==> src/rtl/mem_fill_arbiter.sv <==
// Shares one pipelined main memory between I-cache fills, D-cache fills and
// D-cache write-through stores, and raises the pipeline stall while any of them is outstanding.
module mem_fill_arbiter #(
    parameter int ADDR_W        = 16,
    parameter int DATA_W        = 16,
    parameter int WORDS_PER_BLK = 8,
    parameter int CNT_W         = 3
) (
    input  logic              clk,
    input  logic              rst,
    input  logic              icache_miss,
    input  logic [ADDR_W-1:0] icache_addr,
    input  logic              dcache_miss,
    input  logic [ADDR_W-1:0] dcache_addr,
    input  logic              dcache_wr_req,
    input  logic [ADDR_W-1:0] dcache_wr_addr,
    input  logic [DATA_W-1:0] dcache_wr_data,
    input  logic              mem_data_valid,
    input  logic [DATA_W-1:0] mem_rdata,
    output logic              mem_en,
    output logic              mem_wr,
    output logic [ADDR_W-1:0] mem_addr,
    output logic [DATA_W-1:0] mem_wdata,
    output logic              fill_we,
    output logic              fill_sel,
    output logic [CNT_W-1:0]  fill_word,
    output logic [DATA_W-1:0] fill_data,
    output logic              fill_tag_we,
    output logic              icache_fill_done,
    output logic              dcache_fill_done,
    output logic              wr_ack,
    output logic              mem_stall
);

    typedef enum logic {IDLE = 1'b0, FILL = 1'b1} state_t;

    localparam logic [CNT_W:0]   WORDS     = (CNT_W+1)'(WORDS_PER_BLK);
    localparam logic [CNT_W-1:0] LAST_WORD = CNT_W'(WORDS_PER_BLK - 1);

    state_t            state_q, state_d;
    logic              fill_sel_q, fill_sel_d;
    logic [ADDR_W-1:0] base_q, base_d;
    logic [CNT_W:0]    issue_cnt_q, issue_cnt_d;
    logic [CNT_W-1:0]  recv_cnt_q, recv_cnt_d;

    logic issuing;
    logic last_recv;

    assign issuing   = (state_q == FILL) && (issue_cnt_q < WORDS);
    assign last_recv = (state_q == FILL) && mem_data_valid && (recv_cnt_q == LAST_WORD);

    function automatic logic [ADDR_W-1:0] blk_base(input logic [ADDR_W-1:0] a);
        return {a[ADDR_W-1:CNT_W+1], {(CNT_W+1){1'b0}}};
    endfunction

    always_ff @(posedge clk or negedge rst) begin
        if (!rst) begin
            state_q     <= IDLE;
            fill_sel_q  <= 1'b0;
            base_q      <= '0;
            issue_cnt_q <= '0;
            recv_cnt_q  <= '0;
        end else begin
            state_q     <= state_d;
            fill_sel_q  <= fill_sel_d;
            base_q      <= base_d;
            issue_cnt_q <= issue_cnt_d;
            recv_cnt_q  <= recv_cnt_d;
        end
    end

    // Returned words are counted rather than timed, so memory latency never appears here.
    always_comb begin
        state_d     = state_q;
        fill_sel_d  = fill_sel_q;
        base_d      = base_q;
        issue_cnt_d = issue_cnt_q;
        recv_cnt_d  = recv_cnt_q;
        case (state_q)
            IDLE: begin
                if (dcache_miss) begin
                    state_d    = FILL;
                    fill_sel_d = 1'b1;
                    base_d     = blk_base(dcache_addr);
                end else if (icache_miss && !dcache_wr_req) begin
                    state_d    = FILL;
                    fill_sel_d = 1'b0;
                    base_d     = blk_base(icache_addr);
                end
            end
            FILL: begin
                if (issuing) issue_cnt_d = issue_cnt_q + 1'b1;
                if (mem_data_valid) recv_cnt_d = recv_cnt_q + 1'b1;
                if (last_recv) begin
                    state_d     = IDLE;
                    issue_cnt_d = '0;
                    recv_cnt_d  = '0;
                end
            end
            default: state_d = IDLE;
        endcase
    end

    // Outputs are forced quiet while reset is held, including the store path that decodes raw inputs.
    always_comb begin
        mem_en           = 1'b0;
        mem_wr           = 1'b0;
        mem_addr         = '0;
        mem_wdata        = '0;
        fill_we          = 1'b0;
        fill_word        = '0;
        fill_data        = '0;
        fill_tag_we      = 1'b0;
        icache_fill_done = 1'b0;
        dcache_fill_done = 1'b0;
        wr_ack           = 1'b0;
        if (rst) begin
            case (state_q)
                IDLE: begin
                    if (!dcache_miss && dcache_wr_req) begin
                        mem_en    = 1'b1;
                        mem_wr    = 1'b1;
                        mem_addr  = dcache_wr_addr;
                        mem_wdata = dcache_wr_data;
                        wr_ack    = 1'b1;
                    end
                end
                FILL: begin
                    if (issuing) begin
                        mem_en   = 1'b1;
                        mem_addr = {base_q[ADDR_W-1:CNT_W+1], issue_cnt_q[CNT_W-1:0], 1'b0};
                    end
                    if (mem_data_valid) begin
                        fill_we   = 1'b1;
                        fill_word = recv_cnt_q;
                        fill_data = mem_rdata;
                    end
                    if (last_recv) begin
                        fill_tag_we      = 1'b1;
                        icache_fill_done = !fill_sel_q;
                        dcache_fill_done = fill_sel_q;
                    end
                end
                default: ;
            endcase
        end
    end

    assign fill_sel  = fill_sel_q;
    assign mem_stall = icache_miss | dcache_miss | (state_q == FILL) | (dcache_wr_req & ~wr_ack);

endmodule

==> config.mk <==
export PLATFORM = ihp-sg13g2
export DESIGN_NAME = mem_fill_arbiter
export DESIGN_NICKNAME = d
export VERILOG_FILES = /design/src/rtl/mem_fill_arbiter.sv
export SDC_FILE = /design/constraint.sdc
export NUM_CORES = 1
export LEC_CHECK = 0
export ABC_AREA = 1
export BUFFER_PORTS_ARGS = -buffer_cell sg13g2_buf_4
export CAP_MARGIN = 20
export CORE_MARGIN = 20
export CORE_UTILIZATION = 42
export CTS_BUF_LIST = sg13g2_buf_16
export DETAILED_ROUTE_END_ITERATION = 7
export GPL_TIMING_DRIVEN = 0
export PLACE_DENSITY = 0.83
export SLEW_MARGIN = 20
export SYNTH_ARGS = -nofsm -noshare
export SYNTH_HDL_FRONTEND = slang
export SYNTH_SLANG_ARGS = --single-unit
==> constraint.sdc <==
create_clock -name clk -period 1.2 [get_ports clk]
set_clock_uncertainty 0.2 [all_clocks]
set_input_delay 0.12 -clock clk [delete_from_list [all_inputs] [get_ports clk]]
set_output_delay 0.12 -clock clk [all_outputs]
set_load 0.02 [all_outputs]
==> ihp-sg13g2_excerpts/config.mk <==
# Some lines of ihp-sg13g2/config.mk
# A value set with ?= is a default, which the design's own settings replace.
export DONT_USE_CELLS += \
sg13g2_lgcp_1 \
sg13g2_sighold \
sg13g2_slgcp_1 \
sg13g2_dfrbp_2
export IO_PLACER_V ?= Metal2
export IO_PLACER_H ?= Metal3
export MIN_ROUTING_LAYER    ?= Metal2
export MAX_ROUTING_LAYER    ?= Metal5
==> ihp-sg13g2_excerpts/tech.lef <==
# Some lines of ihp-sg13g2/lef/sg13g2_tech.lef
LAYER Metal1
  TYPE ROUTING ;
  DIRECTION HORIZONTAL ;
  PITCH 0.42 ;
  WIDTH 0.16 ;
END Metal1
LAYER Metal2
  TYPE ROUTING ;
  DIRECTION VERTICAL ;
  PITCH 0.48 ;
  WIDTH 0.20 ;
END Metal2
LAYER Metal3
  TYPE ROUTING ;
  DIRECTION HORIZONTAL ;
  PITCH 0.42 ;
  WIDTH 0.20 ;
END Metal3
LAYER Metal4
  TYPE ROUTING ;
  DIRECTION VERTICAL ;
  PITCH 0.48 ;
  WIDTH 0.20 ;
END Metal4
LAYER Metal5
  TYPE ROUTING ;
  DIRECTION HORIZONTAL ;
  PITCH 0.42 ;
  WIDTH 0.20 ;
END Metal5
# Some lines of ihp-sg13g2/lef/sg13g2_stdcell.lef
SITE CoreSite
  CLASS CORE ;
  SIZE 0.48 BY 3.78 ;
END CoreSite
==> ihp-sg13g2_excerpts/setRC.tcl <==
# Some lines of ihp-sg13g2/setRC.tcl
# Resistance in kohm and capacitance in pF, per um of wire. Final timing uses extracted values instead.
set_layer_rc -layer Metal2 -resistance 2.53519E-03 -capacitance 1.69121E-04
set_layer_rc -layer Metal3 -resistance 1.54329E-03 -capacitance 1.82832E-04
set_layer_rc -layer Metal4 -resistance 6.31424E-04 -capacitance 1.66454E-04
set_layer_rc -layer Metal5 -resistance 6.84051E-04 -capacitance 8.57431E-05
set_wire_rc -signal -resistance 2.07259E-03 -capacitance 1.73072E-04
set_wire_rc -clock -resistance 2.48603E-03 -capacitance 1.44812E-04
==> ihp-sg13g2_excerpts/cells.lib <==
/* Excerpt of the cell library that the flow read, with its values unchanged. It holds, for a
   selection of cell families, the type with the most total area after synthesis of run 1. It also
   covers part of the worst setup path after synthesis of run 1. Delay tables are given for some
   arcs of that path. The other tables are samples, cut to their first index points. Everything else
   is left out. */
/* ihp-sg13g2/lib/sg13g2_stdcell_typ_1p20V_25C.lib */
library (sg13g2_stdcell_typ_1p20V_25C) {
  delay_model : table_lookup;
  capacitive_load_unit (1,pf);
  leakage_power_unit : "1pW";
  time_unit : "1ns";
  voltage_unit : "1V";
  nom_temperature : 25;
  nom_voltage : 1.2;
  operating_conditions (sg13g2_stdcell_typ_1p20V_25C) {
    process : 1;
    temperature : 25;
    voltage : 1.2;
  }
  power_lut_template (POWER_7x7ds1) {
    variable_1 : input_transition_time;
    variable_2 : total_output_net_capacitance;
  }
  lu_table_template (TIMING_DELAY_7x7ds1) {
    variable_1 : input_net_transition;
    variable_2 : total_output_net_capacitance;
  }
  power_lut_template (passive_POWER_7x1ds1) {
    variable_1 : input_transition_time;
  }
  cell (sg13g2_dfrbpq_1) {
    area : 48.9888;
    cell_leakage_power : 510.516;
    pin (Q) {
      direction : "output";
      function : "IQ";
      max_capacitance : 0.3;
      timing () {
        related_pin : "CLK";
        timing_sense : non_unate;
        timing_type : rising_edge;
        cell_rise (TIMING_DELAY_7x7ds1) {
          index_1 ("0.0186, 0.0966, 0.174, 0.3294, 0.6408, 1.263, 2.5074");
          index_2 ("0.001, 0.0234, 0.039, 0.0648, 0.108, 0.18, 0.3");
          values ( \
            "0.156312, 0.221556, 0.264872, 0.336742, 0.456284, 0.655461, 0.98727", \
            "0.193883, 0.259702, 0.303134, 0.374646, 0.494267, 0.693571, 1.02603", \
            "0.219552, 0.28525, 0.328671, 0.400172, 0.519756, 0.718981, 1.05283", \
            "0.258003, 0.323679, 0.367198, 0.438686, 0.558207, 0.75734, 1.0894", \
            "0.313349, 0.378983, 0.422406, 0.494019, 0.613563, 0.812697, 1.14462", \
            "0.389671, 0.455303, 0.498808, 0.570266, 0.689911, 0.889149, 1.22102", \
            "0.492522, 0.55849, 0.601935, 0.673454, 0.793027, 0.992345, 1.32417" \
          );
        }
      }
    }
    pin (CLK) {
      direction : "input";
      capacitance : 0.00276968;
      internal_power () {
        rise_power (passive_POWER_7x1ds1) {
          index_1 ("0.0186, 0.0966");
          values ( \
            "0.0110468, 0.0106605" \
          );
        }
      }
    }
    pin (D) {
      direction : "input";
      capacitance : 0.00141962;
    }
    pin (RESET_B) {
      direction : "input";
      capacitance : 0.00508666;
    }
    ff (IQ,IQN) {
      clear : "RESET_B'";
      clocked_on : "CLK";
      next_state : "D";
    }
  }
  cell (sg13g2_inv_1) {
    area : 5.4432;
    cell_leakage_power : 63.0032;
    pin (Y) {
      direction : "output";
      function : "!(A)";
      max_capacitance : 0.3;
    }
    pin (A) {
      direction : "input";
      capacitance : 0.00286745;
    }
  }
  cell (sg13g2_nand2_1) {
    area : 7.2576;
    cell_leakage_power : 81.2456;
    pin (Y) {
      direction : "output";
      function : "!(A*B)";
      max_capacitance : 0.3;
      timing () {
        related_pin : "A";
        timing_sense : negative_unate;
        timing_type : combinational;
        cell_fall (TIMING_DELAY_7x7ds1) {
          index_1 ("0.0186, 0.0966, 0.174, 0.3294, 0.6408, 1.263, 2.5074");
          index_2 ("0.001, 0.0234, 0.039, 0.0648, 0.108, 0.18, 0.3");
          values ( \
            "0.0301493, 0.124142, 0.187883, 0.29313, 0.469409, 0.762919, 1.25192", \
            "0.0529312, 0.165599, 0.230177, 0.335584, 0.511926, 0.805905, 1.2946", \
            "0.0657727, 0.201198, 0.27019, 0.377409, 0.55381, 0.84744, 1.33675", \
            "0.083334, 0.257155, 0.338092, 0.455491, 0.636576, 0.930417, 1.41947", \
            "0.108238, 0.339725, 0.442995, 0.58445, 0.789091, 1.09727, 1.58804", \
            "0.142924, 0.458353, 0.594399, 0.778627, 1.03151, 1.38982, 1.91688", \
            "0.191579, 0.617376, 0.80621, 1.05328, 1.38733, 1.84044, 2.47157" \
          );
        }
      }
      internal_power () {
        related_pin : "B";
        rise_power (POWER_7x7ds1) {
          index_1 ("0.0186, 0.0966, 0.174");
          index_2 ("0.001, 0.0234");
          values ( \
            "0.00191815, 0.00206323", \
            "0.00176814, 0.00192937", \
            "0.00188254, 0.00186873" \
          );
        }
      }
    }
    pin (A) {
      direction : "input";
      capacitance : 0.00288593;
    }
    pin (B) {
      direction : "input";
      capacitance : 0.00297812;
    }
  }
  cell (sg13g2_nor2b_1) {
    area : 9.072;
    cell_leakage_power : 130.258;
    pin (Y) {
      direction : "output";
      function : "!(A+!B_N)";
      max_capacitance : 0.3;
    }
    pin (A) {
      direction : "input";
      capacitance : 0.00292348;
    }
    pin (B_N) {
      direction : "input";
      capacitance : 0.00226593;
    }
  }
  cell (sg13g2_o21ai_1) {
    area : 9.072;
    cell_leakage_power : 126.64;
    pin (Y) {
      direction : "output";
      function : "!((A1+A2)*B1)";
      max_capacitance : 0.3;
    }
    pin (A1) {
      direction : "input";
      capacitance : 0.00337155;
    }
    pin (A2) {
      direction : "input";
      capacitance : 0.0033406;
    }
    pin (B1) {
      direction : "input";
      capacitance : 0.00320963;
    }
  }
}
## Cells and area after synthesis of run 1, for the excerpt's cell types

Cells by type:

| library cell | number | total area (µm²) |
|---|---|---|
| dfrbpq_1 | 21 | 1028.8 |
| nand2_1 | 95 | 689.5 |
| nor2b_1 | 26 | 235.9 |
| o21ai_1 | 16 | 145.2 |
| inv_1 | 21 | 114.3 |
| types not in the excerpt (12) | 62 | 620.5 |
| all cells | 241 | 2834.1 |

## Cell delays on the worst setup path before layout of run 1

OpenSTA, ideal clock, no wires.

- Path kind: reg2out
- Launch clock arrival: 0.0000 ns

Arcs:

| library cell | timing arc | edges | slew at the input (ns) | output load (pF) | cell delay (ns) | output arrival (ns) |
|---|---|---|---|---|---|---|
| dfrbpq_1 | CLK to Q | rise to rise | 0.0000 | 0.0204 | 0.2037 | 0.2037 |
| nand2_1 | A to Y | rise to fall | 0.0915 | 0.0142 | 0.1173 | 0.3209 |
| inv_1 | A to Y | fall to rise | 0.0999 | 0.0090 | 0.0717 | 0.3926 |
| nand2_1 | A to Y | rise to fall | 0.0587 | 0.0080 | 0.0742 | 0.4668 |
| nor2_1 | B to Y | fall to rise | 0.0632 | 0.0225 | 0.1828 | 0.6496 |
| and2_1 | A to X | rise to rise | 0.2024 | 0.0200 | 0.1854 | 0.8350 |

- Data arrival time: 0.8350 ns
- Required time: 0.8800 ns
- Slack: 0.0450 ns

==> results.md, run 1 <==
* Synthesized area per cell at approximately 12 µm²
* PortBufs at around 140
* Starting Density at 0.438
* Ranking of synthesized cells by area: dfrbpq_1 36%, nand2_1 24%, nor2b_1 8.3%
* Post-Syn Nets at approximately 330
* Post-synthesis register bit count at 21
* Worst EP post-GRT repair: mem_wdata[13]
* Row Count at 21
* Most common cell in the netlist: nand2_1
* DP Area at around 4900 µm²
* Synth Cell Area at approximately 2800 µm²
* CTS max path bufs at 2
* Die span in x at around 120 µm
* Ys flop type: dfrbpq_1
* Routability cong. at ~0.54
* Die height at 122 µm
* Worst_ep kind: top-level output
* Most frequent cells after synthesis: 95 x nand2_1, 26 x nor2b_1, 21 x dfrbpq_1, 21 x inv_1, 16 x o21ai_1
* Yosys top cell by area: dfrbpq_1
* Post-synthesis sequential area ratio at 0.363
* DP Worst Slack at -0.782 ns
* Post-DP HPWL at about 8.6 mm
* Netlist cell types at 17
* H-tree depth at 2
* Largest net degree at the start of global routing at 9
* Num CTS Buffers at 5
* Clock Tree Root: buf_16
* Clock sinks at 21
* Gate count of the mapped netlist at roughly 240
* Yosys warnings at 1
* Yosys top cell area share at 0.363
* Boundary pin count at 146
* First Err: [ERROR DPL-0038] Utilization greater than 100%, impossible to legalize
* Stop stage: global routing
* Status: stopped before the end
## timing repair
item,in CTS
hold buffers,0
gates resized for setup,76
setup buffers,30
pin swaps,6
endpoints found under the setup margin,67
## stage by stage
step                      std cells  setup TNS [ns]
after CTS                       426           -4.76
after detailed placement        393          -33.20
after global placement          378           -2.05
after floorplan                 241               0
## cells by family after synthesis
group           Yosys count  synth area share
simple gates            167             0.481
compound gates           16            0.0512
buf+inv                  35            0.0948
flops                    21             0.363
xor+xnor                  2            0.0102
==> run 2, diff against run 1 <==
Settings changed: CORE_AREA set to 20 20 111 114, CORE_MARGIN 20 to not set, CORE_UTILIZATION 42 to not set, CTS_BUF_LIST sg13g2_buf_16 to not set, DIE_AREA set to 0 0 131 134, PLACE_DENSITY 0.83 to not set, PLACE_DENSITY_LB_ADDON set to 0.15.
==> results.md, run 2 <==
* Largest register by flop count: base_q
* HP Class: input port to register
* Largest net degree at the start of global routing at 9
* Routed via count at between 2,000 and 2,500
* Pins over their fanout limit at 0
* Reg power frac at 0.434
* DRC Markers at 0
* Crit path time final at roughly 1.4 ns
* Post-synthesis register bit count at 21 (unchanged)
* Setup TNS at -6.91 ns
* Routed Antenna Nets at 0
* Worst slew pin tran at about 0.22 ns
* LEAKAGE at about 0.2 µW
* Combinational fraction of design power at 0.473
* Worst vdd ir at 5250 µV
* Yosys top cell area share at 0.363 (unchanged)
* CP max FO at 8
* Reg2reg path depth at 7
* CP required at between 0.8 and 0.9 ns
* Pwr dens at 555 nW/µm²
* Top flop regs: base_q: 12 flops, issue_cnt_q: 4 flops, recv_cnt_q: 3 flops
* Max Used Layer: Metal4
* ANT cells at 0
* Sw frac at 0.301
* Gr usage total at 0.0853
* Hold path depth at 5
* Initial antenna violation count at 0
* Crit-path cells: inv_4 > nand2_2 > nor2_2 > inv_4 > buf_8 > buf_16 > buf_16 > nor2b_2 > buf_8
* Worst Setup End Kind: primary output
* Register area at around 1000 µm²
* Post-synthesis sequential area ratio at 0.363 (unchanged)
* Starting Density at 0.344 (-0.0932)
* CTS max path bufs at 2 (unchanged)
* Internal power at 2500 µW
* GRT overflow at 0
* DRT Metal2 WL at ~6.5 mm
* Global-route wire length before repair at between 15 and 20 mm
* Share of layout cells above drive strength 1 at 0.507
* Fin crit share at 1.15
* CP max stage delay at 0.20 ns
* Most frequent cells after synthesis: 95 x nand2_1, 26 x nor2b_1, 21 x dfrbpq_1, 21 x inv_1, 16 x o21ai_1
* Hold slack at roughly 0.0043 ns
* Layout Nets at around 540
* Die height at 134 µm (+9.7%)
* Ranking of synthesized cells by area: dfrbpq_1 36%, nand2_1 24%, nor2b_1 8.3%
* Clock Tree Root: buf_4
* Via/cell ratio at between 4 and 5
* Detailed-route wire length at ~11 mm
* Post-Syn Nets at 327 (unchanged)
* Finished Cell Area at 6430 µm²
* Clock transition at path regs at approximately 0.050 ns
* Worst-Skew Late Latency at roughly 0.19 ns
* Hold endpoint: base_q[11]
* Fillers at 340
* Synthesized area per cell at 11.8 µm² (unchanged)
* Cell total after placement at 393 (unchanged)
* H-tree depth at 2 (unchanged)
* Max_cap viols at 0
* Switching pwr at 1080 µW
* FMAX at approximately 0.73 GHz
* Unrepaired setup endpoints after global routing: true
* R2R Setup Slk at around 0.06 ns
* R2r endpoint: base_q[11]
* # Taps at 0
* Yosys warnings at 1 (unchanged)
* DP Area at 4930 µm² (unchanged)
* Netlist cell types at 17 (unchanged)
* Gate count of the mapped netlist at 241 (unchanged)
* PortBufs at 137 (unchanged)
* Post-route insts no fill at 452
* Vias in the first global route at approximately 2,300
* Metal4 wire length at 118 µm
* Core Util, Final at 0.782
* Post-DP HPWL at 8.15 mm (-5.0%)
* Multi-input gate area at about 1700 µm²
* Max reg flops at 12
* Ys flop type: dfrbpq_1
* Commonest non-fill, non-tap cells in the layout: 112 x buf_4, 81 x nand2_1, 45 x buf_8
* Full die area at about 18,000 µm²
* Area grow syn2layout at 127%
* CTS tree: built
* Most common cell in the netlist: nand2_1
* Core Area at between 8000 and 9000 µm²
* Yosys top cell by area: dfrbpq_1
* CP max stage cell: dfrbpq_2
* WS Path Type: register to primary output
* Clock sinks at 21 (unchanged)
* Hold Startpoint: dcache_addr[11]
* WL per Instance at ~25 µm
* Routed Metal3 length at about 4.7 mm
* Routability cong. at 0.602 (+12%)
* Slew margin rel. at 0.913
* CP Launch Type: register
* Status: complete, but fails checks
* Violated checks: negative setup slack
* Synth Cell Area at 2830 µm² (unchanged)
* Arr. time, crit path at 1.06 ns
* Final setup fails at 57
* Final Hold Viols at 0
* Setup ws final at -0.177 ns
* Row Count at 24 (+14%)
* Starting DRT DRC Count at roughly 140
* Clock network fraction of design power at 0.093
* Worst r2r src: state_q
* Most common cell after layout, fill and taps aside: buf_4
* DRT Pass-1 Iters at 4
* Boundary pin count at 146 (unchanged)
* Die span in x at 131 µm (+7.2%)
* Max Slew Vio Count at 0
* Num CTS Buffers at 5 (unchanged)
-- run 2: per-layer routing --
layer | vias to the layer above | global-route usage
Metal2 | 959 | 0.227
Metal4 | 0 | 0
Metal1 | 1170 | -
Metal3 | 33 | 0.129
Metal5 | - | 0
-- run 2: cell families after synthesis --
family	synth area share
AO/OA/AOI/OAI	0.0512
AND/OR/NAND/NOR	0.481
flip-flops	0.363
XOR/XNOR	0.0102
buffers and inverters	0.0948
-- run 2: layout make-up --
type                            count  area share
Buffer                             10      0.0234
Clock inverter                      3     0.00254
Multi-Input combinational cell    185       0.261
Timing Repair Buffer              204       0.518
Clock buffer                        5      0.0113
Inverter                           24      0.0240
Sequential cell                    21       0.160
-- run 2: critical path, delay by kind of cell (launching register included) --
kind	cells	cell delay (ns)
buffers and inverters	6	0.41
DFF	1	0.20
and+or+nand+nor	3	0.25
-- run 2: power groups by stage --
stage	Clock (µW)	Combinational, µW	Sequential (µW)
after floorplan	0	696	1520
after global placement	0	1220	1540
after detailed placement	0	1270	1550
after CTS	336	1620	1550
after global routing	368	1820	1580
final	332	1690	1550
-- run 2: stage by stage --
stage | setup WS, ns | total power [µW]
final | -0.177 | 3570
after global routing | -0.238 | 3770
after detailed placement | -0.940 | 2820
after CTS | -0.160 | 3500
after floorplan | 0.0450 | 2210
after global placement | -0.124 | 2760
-- run 2: worst max-delay path by stage --
| stage | cells after the start | startpoint | slack (ns) | to |
|---|---|---|---|---|
| 3_3_place_gp | 7 | rst | -0.12 | mem_addr[14] |
| 5_1_grt | 9 | state_q | -0.24 | mem_wdata[6] |
| 2_1_floorplan | 5 | state_q | 0.05 | dcache_fill_done |
| 4_1_cts | 9 | state_q | -0.16 | mem_wdata[9] |
| 6_report | 9 | state_q | -0.18 | mem_wdata[6] |
| 3_5_place_dp | 12 | rst | -0.94 | mem_wdata[12] |
-- run 2: what timing repair did --
| item | CTS | global route |
|---|---|---|
| setup endpoints to repair | 62 | 67 |
| hold buffers | 27 | 0 |
| resized for setup | 103 | 20 |
| pin swaps | 6 | 5 |
| endpoints found under the hold margin | 14 | 0 |
| setup buffers | 20 | 8 |
| gates cloned | 0 | 0 |
No activity file was read; power rests on OpenSTA's default activity.
==> run 3, diff against run 2 <==
==> constraint.sdc (replaced) <==
create_clock -name clk -period 1.2 [get_ports clk]
set_clock_uncertainty 0.2 [all_clocks]
set_input_delay 0.06 -clock clk [delete_from_list [all_inputs] [get_ports clk]]
set_output_delay 0.06 -clock clk [all_outputs]
set_load 0.02 [all_outputs]
==> results.md, run 3 (synthesized netlist as in run 2, its figures left out) <==
* Pins over their fanout limit at 0 (unchanged)
* Status: complete, but fails checks
* Gr usage total at 0.0849 (-0.000407)
* Post-DP HPWL at 8.15 mm (unchanged)
* Starting Density at 0.344 (unchanged)
* Routability cong. at 0.602 (unchanged)
* FMAX at 0.751 GHz (+3.4%)
* Clock Tree Root: buf_4
* CP required at 0.94 ns (+0.06 ns)
* Row Count at 24 (unchanged)
* Max Slew Vio Count at 0 (unchanged)
* # Taps at 0 (unchanged)
* CP max FO at 8 (unchanged)
* H-tree depth at 2 (unchanged)
* Num CTS Buffers at 5 (unchanged)
* Area grow syn2layout at 133%
* Top flop regs: base_q: 12 flops, issue_cnt_q: 4 flops, recv_cnt_q: 3 flops
* CTS max path bufs at 2 (unchanged)
* Hold slack at -0.0361 ns (-0.0404 ns)
* Routed Antenna Nets at 0 (unchanged)
* CTS tree: built
* LEAKAGE at 0.197 µW (-2.2%)
* Final setup fails at 55 (-3.5%)
* Die span in x at 131 µm (unchanged)
* Via/cell ratio at 4.81 (+0.63%)
* Detailed-route wire length at 11.5 mm (+1.9%)
* GRT overflow at 0 (unchanged)
* Fin crit share at 1.11 (-0.0382)
* Global-route wire length before repair at 16.4 mm (-0.61%)
* R2R Setup Slk at 0.04 ns (-0.02 ns)
* WL per Instance at 25.3 µm (+1.2%)
* Slew margin rel. at 0.910 (-0.00279)
* Boundary pin count at 146 (unchanged)
* Max_cap viols at 0 (unchanged)
* Starting DRT DRC Count at 127 (-11%)
* Finished Cell Area at 6610 µm² (+2.7%)
* ANT cells at 0 (unchanged)
* Worst vdd ir at 12,900 µV (+150%)
* Largest net degree at the start of global routing at 9 (unchanged)
* Routed via count at 2,190 (+1.3%)
* Final Hold Viols at 2 (+2)
* Setup ws final at -0.131 ns (+0.0458 ns)
* Initial antenna violation count at 0 (unchanged)
* Worst Setup End Kind: primary output
* Crit path time final at 1.33 ns (-0.0458 ns)
* HP Class: input port to register
* DP Area at 4930 µm² (unchanged)
* Worst slew pin tran at 0.225 ns (+0.00701 ns)
* Worst-Skew Late Latency at 0.19 ns (about the same)
* PortBufs at 137 (unchanged)
* Largest register by flop count: base_q
* Share of layout cells above drive strength 1 at 0.516 (+0.00985)
* Full die area at 17,600 µm² (unchanged)
* DRT Pass-1 Iters at 4 (unchanged)
* Max reg flops at 12 (unchanged)
* CP Launch Type: register
* Layout Nets at 540 (+0.56%)
* Core Area at 8230 µm² (unchanged)
* Most common cell after layout, fill and taps aside: buf_4
* Commonest non-fill, non-tap cells in the layout: 108 x buf_4, 79 x nand2_1, 49 x buf_8
* WS Path Type: register to primary output
* Violated checks: negative hold slack, negative setup slack
* Clock sinks at 21 (unchanged)
* Pwr dens at 552 nW/µm² (-0.57%)
* Arr. time, crit path at 1.07 ns (about the same)
* Clock transition at path regs at 0.04 ns (about the same)
* DRC Markers at 0 (unchanged)
* Die height at 134 µm (unchanged)
* Vias in the first global route at 2,266 (-0.79%)
* Unrepaired setup endpoints after global routing: true
==> run 3: stage by stage <==
step,setup WS [ns],total power [µW],util,TNS (ns),std cells
global placement,-0.0112,2760,0.586,-0.0703,378
detailed placement,-0.820,2820,0.599,-29.43,393
CTS,-0.109,3460,0.749,-3.97,444
finish,-0.131,3650,0.803,-4.08,455
floorplan,0.105,2210,-,0,241
global route,-0.193,3860,0.803,-7.65,455
==> run 3: per-layer routing <==
layer / GRT usage / routed length [µm] / vias to the layer above
Metal1: - / - / 1181
Metal2: 0.224 / 6560 / 971
Metal3: 0.129 / 4730 / 38
Metal5: 0 / 0 / -
Metal4: 0 / 229 / 0
==> run 3: area by class of cell <==
cell class	instances	area (µm²)
timing repair buffer	207	3450
multi-input combinational	185	1700
fill	318	1620
sequential	21	1030
buffer	10	180
inverter	24	161
clock buffer	5	72.6
clock inverter	3	16.3
==> run 3: timing repair <==
action	in CTS	in global routing
endpoints found under the hold margin	21	3
gates resized for setup	89	49
hold buffers	30	3
setup buffers	16	13
setup endpoints to repair	62	70
pin swaps	4	9
==> run 3: path summary, 6_finish.rpt <==
path / startpoint / to / cells past startpoint
max in group asynchronous: rst / base_q[4] / 3
hold / removal: dcache_miss / base_q[5] / 5
hold reg to reg: base_q[15] / base_q[15] / 2
min in group asynchronous: rst / state_q / 3
setup reg to reg: state_q / base_q[11] / 7
setup / recovery: state_q / mem_wdata[6] / 9
==> run 3: report_power, final <==
group          internal, µW  total, µW  switching (µW)
clock network           161        331             170
logic                   999       1760             765
registers              1400       1550             153
total                  2560       3650            1090
==> run 3: critical path, cell delays in order, from the launching register on <==
cell      delay (ns)
dfrbpq_2        0.21
inv_4           0.04
nand2_2         0.04
nor2_2          0.13
inv_4           0.05
buf_8           0.08
buf_16          0.07
buf_16          0.08
nor2b_2         0.08
buf_8           0.10
==> run 4, diff against run 3 <==
Settings changed: SKIP_CTS_REPAIR_TIMING set to 1.
==> results.md, run 4 (synthesized netlist as in run 2, its figures left out) <==
* Status: complete, but fails checks
* Violated checks: negative hold slack, negative setup slack
* Clock transition at path regs at 0.04 ns (about the same)
* WS Path Type: register to primary output
* CTS max path bufs at 2 (unchanged)
* Worst-Skew Late Latency at 0.19 ns (about the same)
* Num CTS Buffers at 5 (unchanged)
* Detailed-route wire length at 11.0 mm (-4.4%)
* GRT overflow at 0 (unchanged)
* Largest register by flop count: base_q
* # Taps at 0 (unchanged)
* Row Count at 24 (unchanged)
* Crit path time final at 1.36 ns (+0.0308 ns)
* Fillers at 345 (+8.5%)
* Via/cell ratio at 4.73 (-1.8%)
* Starting Density at 0.344 (unchanged)
* Worst r2r src: state_q
* Hold endpoint: base_q[4]
* Slew margin rel. at 0.909 (-0.00110)
* Most common cell after layout, fill and taps aside: buf_4
* Full die area at 17,600 µm² (unchanged)
* CP max stage cell: dfrbpq_2
* Vias in the first global route at 2,003 (-12%)
* Area grow syn2layout at 127%
* Final Hold Viols at 6 (+4)
* Max reg flops at 12 (unchanged)
* Global-route wire length before repair at 13.7 mm (-16%)
* DRT Pass-1 Iters at 4 (unchanged)
* Max_cap viols at 0 (unchanged)
* Pwr dens at 562 nW/µm² (+1.7%)
* DRC Markers at 0 (unchanged)
* CP Buf/Inv Count at 7 (+1)
* Setup ws final at -0.162 ns (-0.0308 ns)
* Hold path depth at 5 (unchanged)
* Routed Antenna Nets at 0 (unchanged)
* Initial antenna violation count at 0 (unchanged)
* CP max stage delay at 0.21 ns (about the same)
* Largest net degree at the start of global routing at 9 (unchanged)
* PortBufs at 137 (unchanged)
* Hold slack at -0.0555 ns (-0.0194 ns)
* Hold Startpoint: dcache_miss
* ANT cells at 0 (unchanged)
* Final setup fails at 52 (-5.5%)
* Clock sinks at 21 (unchanged)
* Unrepaired setup endpoints after global routing: true
* Boundary pin count at 146 (unchanged)
* FMAX at 0.734 GHz (-2.3%)
* WL per Instance at 24.1 µm (-4.6%)
* LEAKAGE at 0.201 µW (+1.7%)
* HP Class: input port to register
* Worst Setup End Kind: primary output
* Clock Tree Root: buf_4
* Routability cong. at 0.602 (unchanged)
* CP Launch Type: register
* Share of layout cells above drive strength 1 at 0.469 (-0.0472)
* Multi-input gate area at 1650 µm² (-2.8%)
* H-tree depth at 2 (unchanged)
* Die height at 134 µm (unchanged)
* CTS tree: built
* Commonest non-fill, non-tap cells in the layout: 113 x buf_4, 89 x nand2_1, 39 x buf_8
* Die span in x at 131 µm (unchanged)
* CP required at 0.94 ns (about the same)
* Arr. time, crit path at 1.10 ns (+0.03 ns)
* Post-DP HPWL at 8.15 mm (unchanged)
* Register area at 1030 µm² (unchanged)
* Top flop regs: base_q: 12 flops, issue_cnt_q: 4 flops, recv_cnt_q: 3 flops
* Fin crit share at 1.14 (+0.0257)
* CP max FO at 8 (unchanged)
* Starting DRT DRC Count at 83 (-35%)
* CP dominant cell by count: buf_16
* Cell family with most CP delay: buffers and inverters
* DP Area at 4930 µm² (unchanged)
* Core Area at 8230 µm² (unchanged)
* Max Slew Vio Count at 0 (unchanged)
* R2R Setup Slk at 0.03 ns (about the same)
* Gr usage total at 0.0713 (-0.0136)
* Worst slew pin tran at 0.227 ns (+0.00275 ns)
* Worst vdd ir at 7970 µV (-38%)
* Layout Nets at 541 (+0.19%)
* Reg2reg path depth at 4 (-3)
* R2r endpoint: recv_cnt_q[0]
* Routed via count at 2,155 (-1.6%)
* Pins over their fanout limit at 0 (unchanged)
* Finished Cell Area at 6430 µm² (-2.6%)
* Crit-path cells: inv_4 > nand2_2 > nor2_2 > buf_8 > inv_8 > buf_16 > buf_16 > buf_16 > nor2b_2 > buf_8
==> run 4: cell count changes in the layout (fill, tap and decap cells not counted), sizes merged <==
cell	previous run	this run
dlygate4sd3	29	28
buf	193	195
==> run 4: through the flow <==
step | setup TNS (ns) | total power [µW] | utilization | setup WS, ns | instances
global placement | -0.0703 | 2760 | 0.586 | -0.0112 | 378
detailed placement | -29.43 | 2820 | 0.599 | -0.820 | 393
finish | -4.09 | 3610 | 0.782 | -0.162 | 456
CTS | -29.70 | 3150 | 0.610 | -0.826 | 401
global route | -7.81 | 3820 | 0.782 | -0.239 | 456
floorplan | 0 | 2210 | - | 0.105 | 241
==> run 4: worst max path at each step <==
stage            start          endpoint  slack, ns  depth (start not counted)
2_1_floorplan  state_q  dcache_fill_done       0.11                          5
3_3_place_gp   state_q       mem_addr[6]      -0.01                          6
3_5_place_dp       rst     mem_wdata[12]      -0.82                         12
4_1_cts            rst     mem_wdata[12]      -0.83                         12
5_1_grt        state_q      mem_wdata[8]      -0.24                         10
6_report       state_q      mem_wdata[8]      -0.16                         10
==> run 4: tightest hold or removal path, cell delays in order <==
cell     delay, ns
buf_4         0.07
nand2_1       0.04
nand2_1       0.05
nand3_1       0.04
nand2_1       0.04
==> run 4: power breakdown <==
part / switching [µW] / internal (µW)
logic: 751 / 976
registers: 151 / 1400
clock network: 171 / 161
==> run 4: final cells by class <==
cell class | count | area share
Timing Repair Buffer | 209 | 0.519
Multi-Input combinational cell | 185 | 0.256
Buffer | 9 | 0.0240
Sequential cell | 21 | 0.160
Clock inverter | 3 | 0.00254
Clock buffer | 5 | 0.0113
Inverter | 24 | 0.0262
==> run 4: layer usage <==
layer   GRT usage  routed length (µm)  vias up
Metal4          0                  19        0
Metal3      0.124                4760        6
Metal1          -                   -     1181
Metal5          0                   0        -
Metal2      0.167                6230      968
